--- src/rtl/seq_pkg.sv ---
// ============================================================================
// Module : seq_pkg
// Brief  : Shared types and control-word field indices for core_sequencer.
// Rev    : 1.0  initial release
// ============================================================================
`default_nettype none

package seq_pkg;

  localparam int CW_W = 18;

  localparam int BIT_CLK_HLT     = 17;
  localparam int BIT_REG_IN      = 16;
  localparam int BIT_RD_SEL_HI   = 15;
  localparam int BIT_RD_SEL_LO   = 14;
  localparam int BIT_REG_WE      = 13;
  localparam int BIT_MEM_WE      = 12;
  localparam int BIT_MEM_REQ     = 11;
  localparam int BIT_PC_IN       = 10;
  localparam int BIT_CSTACK_TYPE = 9;
  localparam int BIT_CSTACK_EXE  = 8;
  localparam int BIT_BRH         = 7;
  localparam int BIT_JMP         = 6;
  localparam int BIT_FLAGS_UPDT  = 5;
  localparam int BIT_ALU_HI      = 4;
  localparam int BIT_ALU_LO      = 0;

  typedef enum logic [2:0] {
    FETCH  = 3'd0,
    DECODE = 3'd1,
    EXEC   = 3'd2,
    MEM    = 3'd3,
    HALT   = 3'd4
  } state_t;

  typedef enum logic [1:0] {
    ERR_NONE      = 2'd0,
    ERR_OVERFLOW  = 2'd1,
    ERR_UNDERFLOW = 2'd2,
    ERR_TIMEOUT   = 2'd3
  } err_t;

  function automatic logic is_mem_op(input logic [CW_W-1:0] cw);
    return cw[BIT_MEM_REQ] | cw[BIT_MEM_WE];
  endfunction

endpackage

`default_nettype wire

--- src/rtl/seq_if.sv ---
// ============================================================================
// Module : seq_if
// Brief  : Instruction and data memory req/ack handshake bundle.
// Rev    : 1.0  initial release
// ============================================================================
`default_nettype none

interface seq_if;
  logic imem_req;
  logic imem_ack;
  logic ir_we;
  logic dmem_req;
  logic dmem_we;
  logic dmem_ack;

  modport master (
    output imem_req, ir_we, dmem_req, dmem_we,
    input  imem_ack, dmem_ack
  );

  modport slave (
    input  imem_req, ir_we, dmem_req, dmem_we,
    output imem_ack, dmem_ack
  );
endinterface

`default_nettype wire

--- src/rtl/seq_wdog.sv ---
// ============================================================================
// Module : seq_wdog
// Brief  : Memory wait counter; expires on the LIMIT-th wait cycle without ack.
//          Body is compiled only when SEQ_MEM_TIMEOUT_EN is defined.
// Rev    : 1.0  initial release
// ============================================================================
`default_nettype none

`ifdef SEQ_MEM_TIMEOUT_EN
module seq_wdog #(
  parameter int LIMIT = 255
) (
  input  logic clk,
  input  logic rst_n,
  input  logic active,
  input  logic ack,
  output logic expired
);

  localparam int CNT_W = $clog2(LIMIT + 1);

  logic [CNT_W-1:0] cnt;

  // cnt holds the number of wait cycles already elapsed in this request
  assign expired = active && !ack && (cnt == CNT_W'(LIMIT - 1));

  always_ff @(posedge clk or negedge rst_n) begin
    if (!rst_n) begin
      cnt <= '0;
    end else if (!active || ack || expired) begin
      cnt <= '0;
    end else begin
      cnt <= cnt + CNT_W'(1);
    end
  end

endmodule
`endif

`default_nettype wire

--- src/rtl/core_sequencer.sv ---
// ============================================================================
// Module : core_sequencer
// Brief  : BatPU2 multi-cycle control FSM; optional bus timeout via
//          SEQ_MEM_TIMEOUT_EN.
// Rev    : 1.0  initial release
// ============================================================================
`default_nettype none

module core_sequencer
  import seq_pkg::*;
#(
  parameter int CSTACK_DEPTH = 16,
  parameter int MEM_TIMEOUT  = 255
) (
  input  logic            clk,
  input  logic            rst_n,
  seq_if.master           bus,
  input  logic [CW_W-1:0] ctr_word,
  input  logic            brh_cond,
  output logic            reg_we,
  output logic            flags_we,
  output logic            pc_inc,
  output logic            pc_load,
  output logic            pc_sel,
  output logic            cs_push,
  output logic            cs_pop,
  output logic            retired,
  output logic            halted,
  output logic [1:0]      err
);

  localparam int DW = $clog2(CSTACK_DEPTH + 1);

  state_t            state;
  err_t              err_q;
  logic [DW-1:0]     depth;
  logic [CW_W-1:0]   cw_q;
  logic              imem_req_q;

  logic exec_fire, exec_halt, exec_ovf, exec_unf, exec_mem;
  logic mem_done, jump_taken, timeout;

  always_comb begin
    exec_fire = 1'b0;
    exec_halt = 1'b0;
    exec_ovf  = 1'b0;
    exec_unf  = 1'b0;
    exec_mem  = 1'b0;
    if (state == EXEC) begin
      if (cw_q[BIT_CLK_HLT])
        exec_halt = 1'b1;
      else if (cw_q[BIT_CSTACK_EXE] && !cw_q[BIT_CSTACK_TYPE] && depth == DW'(CSTACK_DEPTH))
        exec_ovf = 1'b1;
      else if (cw_q[BIT_CSTACK_EXE] && cw_q[BIT_CSTACK_TYPE] && depth == '0)
        exec_unf = 1'b1;
      else if (is_mem_op(cw_q))
        exec_mem = 1'b1;
      else
        exec_fire = 1'b1;
    end
  end

  assign mem_done   = (state == MEM) && bus.dmem_ack;
  assign jump_taken = cw_q[BIT_JMP] | (cw_q[BIT_BRH] & brh_cond);

  assign bus.imem_req = imem_req_q;
  assign bus.ir_we    = imem_req_q & bus.imem_ack;
  assign bus.dmem_req = (state == MEM);
  assign bus.dmem_we  = (state == MEM) & cw_q[BIT_MEM_WE];

  assign reg_we   = (exec_fire | mem_done) & cw_q[BIT_REG_WE];
  assign flags_we = exec_fire & cw_q[BIT_FLAGS_UPDT];
  assign pc_load  = exec_fire & jump_taken;
  assign pc_inc   = (exec_fire & !jump_taken) | mem_done;
  assign pc_sel   = (state == EXEC) & cw_q[BIT_PC_IN];
  assign cs_push  = exec_fire & cw_q[BIT_CSTACK_EXE] & !cw_q[BIT_CSTACK_TYPE];
  assign cs_pop   = exec_fire & cw_q[BIT_CSTACK_EXE] & cw_q[BIT_CSTACK_TYPE];
  assign retired  = exec_fire | mem_done;
  assign halted   = (state == HALT);
  assign err      = err_q;

`ifdef SEQ_MEM_TIMEOUT_EN
  seq_wdog #(
    .LIMIT (MEM_TIMEOUT)
  ) u_wdog (
    .clk     (clk),
    .rst_n   (rst_n),
    .active  (imem_req_q | (state == MEM)),
    .ack     (imem_req_q ? bus.imem_ack : bus.dmem_ack),
    .expired (timeout)
  );
`else
  logic [31:0] unused_timeout_cfg;
  assign unused_timeout_cfg = MEM_TIMEOUT;
  assign timeout            = 1'b0;
`endif

  logic [7:0] unused_cw_bits;
  assign unused_cw_bits = {cw_q[BIT_REG_IN], cw_q[BIT_RD_SEL_HI:BIT_RD_SEL_LO],
                           cw_q[BIT_ALU_HI:BIT_ALU_LO]};

  // imem_req is a flop, so the request never depends combinationally on ack
  always_ff @(posedge clk or negedge rst_n) begin
    if (!rst_n) begin
      state      <= FETCH;
      err_q      <= ERR_NONE;
      depth      <= '0;
      cw_q       <= '0;
      imem_req_q <= 1'b0;
    end else begin
      case (state)
        FETCH: begin
          if (imem_req_q && bus.imem_ack) begin
            imem_req_q <= 1'b0;
            state      <= DECODE;
          end else if (timeout) begin
            imem_req_q <= 1'b0;
            err_q      <= ERR_TIMEOUT;
            state      <= HALT;
          end else begin
            imem_req_q <= 1'b1;
          end
        end
        DECODE: begin
          cw_q  <= ctr_word;
          state <= EXEC;
        end
        EXEC: begin
          if (exec_halt) begin
            state <= HALT;
          end else if (exec_ovf) begin
            err_q <= ERR_OVERFLOW;
            state <= HALT;
          end else if (exec_unf) begin
            err_q <= ERR_UNDERFLOW;
            state <= HALT;
          end else if (exec_mem) begin
            state <= MEM;
          end else begin
            if (cs_push)
              depth <= depth + DW'(1);
            else if (cs_pop)
              depth <= depth - DW'(1);
            imem_req_q <= 1'b1;
            state      <= FETCH;
          end
        end
        MEM: begin
          if (bus.dmem_ack) begin
            imem_req_q <= 1'b1;
            state      <= FETCH;
          end else if (timeout) begin
            err_q <= ERR_TIMEOUT;
            state <= HALT;
          end
        end
        HALT: state <= HALT;
        default: begin
          imem_req_q <= 1'b0;
          state      <= HALT;
        end
      endcase
    end
  end

endmodule

`default_nettype wire
--- src/flat_wrapper.sv ---
// flat-port wrapper written by rule: the top's interface ports become plain ports
module core_sequencer_flat import seq_pkg::*;
#(
  parameter int CSTACK_DEPTH = 16,
  parameter int MEM_TIMEOUT  = 255
)
  (clk, rst_n, ctr_word, brh_cond, reg_we, flags_we, pc_inc, pc_load, pc_sel, cs_push, cs_pop, retired, halted, err, bus_imem_req, bus_ir_we, bus_dmem_req, bus_dmem_we, bus_imem_ack, bus_dmem_ack);
  seq_if bus_i ();
  input  logic clk;
  input  logic rst_n;
  input  logic [CW_W-1:0] ctr_word;
  input  logic brh_cond;
  output logic reg_we;
  output logic flags_we;
  output logic pc_inc;
  output logic pc_load;
  output logic pc_sel;
  output logic cs_push;
  output logic cs_pop;
  output logic retired;
  output logic halted;
  output logic [1:0] err;
  output wire logic [$bits(bus_i.imem_req)-1:0] bus_imem_req;
  output wire logic [$bits(bus_i.ir_we)-1:0] bus_ir_we;
  output wire logic [$bits(bus_i.dmem_req)-1:0] bus_dmem_req;
  output wire logic [$bits(bus_i.dmem_we)-1:0] bus_dmem_we;
  input wire logic [$bits(bus_i.imem_ack)-1:0] bus_imem_ack;
  input wire logic [$bits(bus_i.dmem_ack)-1:0] bus_dmem_ack;
  assign bus_imem_req = bus_i.imem_req;
  assign bus_ir_we = bus_i.ir_we;
  assign bus_dmem_req = bus_i.dmem_req;
  assign bus_dmem_we = bus_i.dmem_we;
  assign bus_i.imem_ack = bus_imem_ack;
  assign bus_i.dmem_ack = bus_dmem_ack;
  core_sequencer #(.CSTACK_DEPTH(CSTACK_DEPTH), .MEM_TIMEOUT(MEM_TIMEOUT)) u_core (.clk(clk), .rst_n(rst_n), .bus(bus_i), .ctr_word(ctr_word), .brh_cond(brh_cond), .reg_we(reg_we), .flags_we(flags_we), .pc_inc(pc_inc), .pc_load(pc_load), .pc_sel(pc_sel), .cs_push(cs_push), .cs_pop(cs_pop), .retired(retired), .halted(halted), .err(err));
endmodule
--- config.mk ---
export PLATFORM = ihp-sg13g2
export DESIGN_NAME = core_sequencer_flat
export DESIGN_NICKNAME = d
export VERILOG_FILES = /design/src/rtl/seq_pkg.sv /design/src/rtl/seq_if.sv /design/src/rtl/seq_wdog.sv /design/src/rtl/core_sequencer.sv /design/src/flat_wrapper.sv
export SDC_FILE = /design/constraint.sdc
export NUM_CORES = 1
export LEC_CHECK = 0
export ABC_AREA = 0
export BUFFER_PORTS_ARGS = -buffer_cell sg13g2_buf_2
export CAP_MARGIN = 20
export CELL_PAD_IN_SITES_DETAIL_PLACEMENT = 0
export CELL_PAD_IN_SITES_GLOBAL_PLACEMENT = 2
export CORE_MARGIN = 24
export CORE_UTILIZATION = 31
export CTS_BUF_LIST = sg13g2_buf_4
export DETAILED_ROUTE_END_ITERATION = 10
export MAX_ROUTING_LAYER = Metal4
export PLACE_DENSITY_LB_ADDON = 0.08
export SYNTH_ARGS = -nofsm -noshare
export SYNTH_HDL_FRONTEND = slang
export SYNTH_SLANG_ARGS = --single-unit
--- constraint.sdc ---
create_clock -name clk -period 1 [get_ports clk]
set_input_delay 0.05 -clock clk [delete_from_list [all_inputs] [get_ports clk]]
set_output_delay 0.05 -clock clk [all_outputs]
set_load 0.02 [all_outputs]
==> flow_summary_export.csv, run 1 <==
group,metric,value,unit
status,status,"finished, violations left",
status,failed_checks,"negative setup slack",
floorplanning,core_area,0.00652,mm²
synth,synth.area.top_cells,"dfrbpq_1 (49%), mux2_1 (8.6%), o21ai_1 (4.3%)",
grt,grt_max_degree,9,
setup_path,rr_worst_depth,7,
drt,dr.pass1.iters,4,
timing,min_period,1.20,ns
clock_tree,postCtsHoldBufs,0,
clock_tree,clk_latency,0.19,ns
grt,grt_pass1_vias,1117,
finish,area_delta_synth_final,42.2,%
clock_tree,htreeDepth,2,
finish,fin_cells,211,
drt,drc_errors,0,
synth,synth.most_common_cell,"dfrbpq_1",
timing,finalHoldViolations,0,
setup_path,cp-end-kind,"output port",
floorplanning,n_tap_cell,0,
finish,final_net_count,233,
synth,synth_common_cells,"dfrbpq_1 (21), nor2_1 (11), mux2_1 (10), o21ai_1 (10), a21oi_1 (8)",
setup_path,critPathRequiredTime,0.95,ns
drt,drt_wl_total,4730,µm
grt,grt_remaining_overflow,0,
synth,synth_area_leader_cell,"dfrbpq_1",
drt,routed_via_density,5.22,
placement,hpwl,3450,µm
setup_path,worstPathMaxFanout,5,
timing,tightest_slew,0.205,ns
finish,num_antenna_cells,0,
floorplanning,num_io_pins,38,
synth,syn_area,0.00210,mm²
timing,drv_fanout,0,
min_path,min_from,"ctr_word[5]",
grt,antenna_found_initial,0,
placement,gp_routability_congestion,0.647,
clock_tree,path_clk_slew,0.05,ns
drt,drt_iter0_markers,55,
clock_tree,root_buffer,"buf_4",
min_path,whs_path_depth,3,
clock_tree,clock_tree.buffer_depth,2,
setup_path,crit_type,"register to output port",
power,p_leak,237,nW
grt,grt_pass1_wl,7110,µm
synth,syn_area_per_cell,17.1,µm²
timing,skew,0.00440,ns
synth,syn_inst,123,
synth,ys_seq_elements,21,
placement,placed_cells,181,
floorplanning,die_w,130,µm
placement,port_buffers,29,
clock_tree,tritoncts,"done",
floorplanning,rows,21,
synth,synth_top_area_share,49.0,%
job,cap_violations,0,
finish,fillers,418,
drt,via_count,1101,
synth,yosysSeqAreaShare,49.0,%
clock_tree,clock_sinks,21,
finish,fin_util,45.8,%
floorplanning,die-height,130,µm
timing,fmax,835,MHz
timing,period_share,120,%
floorplanning,initial_core_util,32.2,%
drt,final_antenna_net_count,0,
min_path,hold_end,"u_core.cw_q[5]",
setup_path,cp-start-kind,"register",
power,irDropWorstVdd,12.8,mV
drt,wire_per_inst,22.4,µm
setup_path,r2r-end,"u_core.bus.imem_req",
setup_path,critical_path_arrival,1.15,ns
power,power.density,1180,mW/mm²
grt,grtUsageTotal,5.18,%
synth,yosys.cell_types.count,27,
floorplanning,dieArea,0.0170,mm²
timing,rsz0062_at_grt,"yes",
min_path,hold_path_class,"input pin to register",
synth,synth_nets,146,
power,finalPower,3.53,mW
synth,yosysWarnings,1,
timing,max-slew-margin-rel,91.8,%
timing,finalSetupViolations,16,
timing,maxSlewViolCount,0,
setup_path,reg2reg_slack,-0.14,ns
timing,layout_setup_ws,-0.198,ns
setup_path,crit-reg2reg-launch,"u_core.depth[0]",
clock_tree,cts_buffers,5,
finish,drive_above_1_share,37.4,%
synth,ys.flop_type,"dfrbpq_1",
-- layer usage --
layer / routed length, µm / vias to the layer above / share of wire (%) / global-route usage [%]
Metal5: 0 / - / 0 / -
Metal4: 37 / 0 / 0.78 / 0
Metal3: 1980 / 10 / 42 / 5.82
Metal2: 2720 / 486 / 57 / 9.54
Metal1: - / 605 / - / -
-- cell families after synthesis --
group / after synthesis / synth area share [%]
flip-flops: 21 / 49.0
XOR/XNOR: 6 / 4.15
AND/OR/NAND/NOR: 53 / 23.2
AO/OA/AOI/OAI: 23 / 10.8
buffers and inverters: 10 / 4.24
multiplexers: 10 / 8.64
-- worst max path at each step --
stage,start,endpoint,slack [ns],depth (start not counted)
global route,u_core.depth[0],retired,-0.27,8
global placement,u_core.depth[4],pc_inc,-0.04,6
floorplan,u_core.depth[0],u_core.bus.imem_req,-0.02,5
detailed placement,u_core.cw_q[9],pc_inc,-0.04,6
CTS,u_core.depth[1],retired,-0.20,8
finish,u_core.depth[0],retired,-0.20,8
-- layout make-up --
class	instances	area, µm²	share of cell area [%]
sequential	21	1050	35.0
multi-input combinational	92	1030	34.5
timing repair buffer	84	787	26.4
clock buffer	5	72.6	2.43
inverter	6	32.7	1.09
clock inverter	3	16.3	0.547
-- sequential cells by signal (all words and copies together) (netlist names) --
register	flops
u_core.bus.imem_req	1
u_core.depth	5
u_core.err	2
u_core.state	3
u_core.cw_q	10
-- repair_timing --
item	CTS	global route
setup endpoints to repair	15	28
pin swaps	16	14
setup buffers	18	12
endpoints found under the hold margin	0	0
resized for setup	18	17
cloned	0	0
-- power by group --
group / internal, mW / switching (mW) / total [mW]
sequential: 1.62 / 0.126 / 1.74
combinational: 0.756 / 0.627 / 1.38
clock: 0.194 / 0.208 / 0.402
total: 2.56 / 0.961 / 3.53
-- worst max-delay path: stages, from the launching register on --
cell and delay, ns:
dfrbpq_2 0.19, nor4_2 0.17, and2_2 0.16, a21oi_2 0.06, nand3_1 0.05, buf_4 0.10, buf_1 0.08, nand2_2 0.04
buf_2 0.10
-- per-stage QoR --
| stage | cell area (µm²) | hold slack [ns] | setup WS (ns) | setup TNS (ns) |
|---|---|---|---|---|
| after floorplan | 2100 | 0.146 | -0.0164 | -0.0164 |
| after detailed placement | 2570 | 0.214 | -0.0442 | -0.153 |
| after global placement | 2570 | 0.212 | -0.0380 | -0.125 |
| after global routing | 2980 | 0.0132 | -0.274 | -2.70 |
| after CTS | 2840 | 0.00809 | -0.203 | -1.19 |
| final | 2980 | 0.0197 | -0.198 | -1.57 |
-- cell usage in the layout, fill, tap and decap left out, drive strengths merged, types with 2 or more instances in the layout --
cell type	n
a21o	3
a21oi	9
and2	6
buf	89
dfrbpq	21
inv	9
mux2	10
nand2	7
nand2b	4
nand3	5
nand4	2
nor2	15
nor2b	5
nor3	2
o21ai	10
or2	4
xnor2	2
xor2	4
Note: power is estimated with default switching activity, not from simulation.
==> run 2, diff against run 1 <==
--- a/config.mk
+++ b/config.mk
@@ -18,4 +18,5 @@
 export PLACE_DENSITY_LB_ADDON = 0.08
 export SYNTH_ARGS = -nofsm -noshare
 export SYNTH_HDL_FRONTEND = slang
+export SYNTH_HIERARCHICAL = 1
 export SYNTH_SLANG_ARGS = --single-unit
==> run 2 against run 1 <==
The run still ends with negative setup slack unresolved. First-iteration DRC count decreased by 24%. Sequential power is 5% lower. Critical endpoint is now flags_we. Synthesized cell count decreased by 2.4%. Wire length fell by 7.6%. Via count is 11% lower. Count of clock-buffer cells in the layout is the same. Die area down 0.98%. Sequential share of layout area is 0.90 points higher. Combinational power down 31%. Critical path type unchanged. Sequential cell count is the same. Clock power is 2% lower.
==> flow_summary_export.csv, run 2 <==
group,metric,value,unit
status,failed_checks,"negative setup slack",
finish,reg_top3,"u_core/cw_q: 10 flops, u_core/depth: 5 flops, u_core/state: 3 flops",
clock_tree,clock_tree.buffer_depth,2,
finish,stdcell_area,0.00288,mm²
finish,drive_above_1_share,35.4,%
drt,via_count,981,
floorplanning,dieArea,0.0168,mm²
synth,synth_area_leader_cell,"dfrbpq_1",
drt,dr.pass1.iters,4,
drt,drt_wl_total,4370,µm
finish,fillers,378,
timing,fmax,885,MHz
finish,final_common_cell,"buf_2",
power,finalPower,3.01,mW
finish,largest_register_ffs,10,
placement,gp_routability_congestion,0.578,
clock_tree,clock_sinks,21,
synth,ys.flop_type,"dfrbpq_1",
finish,fin_cells,195,
clock_tree,htreeDepth,2,
setup_path,worstPathMaxFanout,3,
drt,final_antenna_net_count,0,
timing,skew,0.00555,ns
floorplanning,rows,20,
power,irDropWorstVdd,15.1,mV
finish,top_register,"u_core/cw_q",
finish,final_cell_mix,"buf_2 (32), buf_1 (30), dfrbpq_1 (17)",
finish,num_antenna_cells,0,
timing,period_share,113,%
setup_path,critical_path_arrival,1.08,ns
timing,min_period,1.13,ns
floorplanning,core_area,0.00617,mm²
setup_path,cp-end-kind,"output port",
synth,yosys.cell_types.count,26,
synth,synth.most_common_cell,"dfrbpq_1",
finish,final_net_count,217,
synth,syn_area,0.00207,mm²
drt,wire_per_inst,22.4,µm
timing,finalSetupViolations,15,
drt,drt_iter0_markers,42,
power,power.density,1040,mW/mm²
finish,area_delta_synth_final,39.6,%
synth,synth_top_area_share,49.8,%
power,p_leak,223,nW
setup_path,rr_worst_depth,7,
timing,layout_setup_ws,-0.130,ns
clock_tree,tritoncts,"done",
grt,grt_remaining_overflow,0,
grt,grtUsageTotal,5.16,%
grt,grt_max_degree,9,
grt,grt_pass1_wl,6980,µm
setup_path,critPathRequiredTime,0.95,ns
min_path,whs_path_depth,3,
status,status,"finished, violations left",
floorplanning,n_tap_cell,0,
grt,antenna_found_initial,0,
floorplanning,die-height,130,µm
timing,tightest_slew,0.228,ns
drt,drc_errors,0,
placement,dp_slack,-0.0583,ns
clock_tree,path_clk_slew,0.05,ns
clock_tree,cts_buffers,5,
synth,yosysSeqAreaShare,49.8,%
clock_tree,root_buffer,"buf_4",
synth,syn_area_per_cell,17.2,µm²
synth,syn_inst,120,
synth,yosysWarnings,4,
synth,ys_seq_elements,21,
clock_tree,clk_latency,0.19,ns
timing,maxSlewViolCount,0,
setup_path,cp-start-kind,"register",
timing,drv_fanout,0,
placement,placed_cells,175,
job,cap_violations,0,
synth,synth_nets,143,
floorplanning,num_io_pins,38,
placement,hpwl,3430,µm
synth,synth_common_cells,"dfrbpq_1 (21), nor2_1 (12), mux2_1 (9), o21ai_1 (9)",
placement,port_buffers,29,
timing,tns,-1.28,ns
drt,routed_via_density,5.03,
timing,rsz0062_at_grt,"yes",
setup_path,crit_type,"register to output port",
timing,max-slew-margin-rel,90.9,%
grt,grt_pass1_vias,1142,
floorplanning,initial_core_util,33.5,%
timing,finalHoldViolations,0,
min_path,hold_path_class,"input pin to register",
synth,synth.area.top_cells,"dfrbpq_1 (50%), mux2_1 (7.9%), nor2_1 (4.2%)",
floorplanning,die_w,130,µm
placement,placedInstanceArea,0.00252,mm²
==> run 2: cell count changes after synthesis, sizes merged, moves of 2 or more <==
cell    before  now
nor2b        5    7
nand3        5    0
nand2b       4    6
nor3         2    4
nor2        15   13
and3         0    4
xnor2        2    5
or2          4    1
xor2         4    2
a21o         3    1
==> run 2: what timing repair did <==
action / 4_1_cts / 5_1_grt
endpoints found under the setup margin: 13 / 24
hold buffers: 0 / 0
setup buffers: 10 / 3
gates resized for setup: 17 / 12
pin swaps: 12 / 5
==> run 2: area by class of cell <==
cell class | count | area [µm²] | area share, %
Sequential cell | 21 | 1040 | 35.9
Clock inverter | 3 | 16.3 | 0.566
Clock buffer | 5 | 72.6 | 2.52
Multi-Input combinational cell | 89 | 1020 | 35.2
Inverter | 6 | 32.7 | 1.13
Timing Repair Buffer | 71 | 711 | 24.7
==> run 2: per-stage QoR <==
stage | hold WS (ns) | util, %
CTS | 0.00117 | 44.9
finish | 0.0104 | 46.8
floorplan | 0.146 | -
global placement | 0.214 | 40.9
global route | 0.0116 | 46.8
detailed placement | 0.215 | 40.9
==> run 2: report_power, final <==
part	internal (mW)	total [mW]	switching, mW
Combinational	0.488	0.955	0.467
Sequential	1.55	1.66	0.114
Clock	0.193	0.394	0.200
==> run 2: logic make-up (layout without fill, tap and decap cells) <==
group	Yosys count	after routing	share of synthesized area (%)
simple gates	53	53	24.4
flops	21	21	49.8
mux	9	9	7.90
xor+xnor	7	7	4.92
buf+inv	10	85	3.51
compound gates	20	20	9.48
==> run 2: worst max-delay path, cell delays in order, from the launching register on <==
cell	delay, ns
dfrbpq_2	0.20
nor4_2	0.15
and3_1	0.17
buf_2	0.09
nor2_2	0.04
buf_1	0.07
and3_1	0.09
buf_8	0.09
==> run 2: metal layers <==
layer   track usage [%]  part of all wire [%]  up-vias  wire length (µm)
Metal1                -                     -      569                 -
Metal2             8.77                    54      410              2350
Metal3             6.37                    46        2              2010
Metal4                0                  0.27        0                12
Metal5                -                     0        -                 0
==> run 2: path summary, 6_finish.rpt <==
kind                                  endpoint  slack [ns]            start
max reg2reg                    u_core/depth[1]       -0.09  u_core/state[1]
min in group asynchronous      u_core/depth[4]        0.09            rst_n
min reg2reg                      u_core/err[0]        0.31    u_core/err[0]
min                            u_core/cw_q[13]        0.01     ctr_word[13]
max in group asynchronous  u_core/bus.imem_req        0.61            rst_n
max                                   flags_we       -0.13  u_core/depth[3]
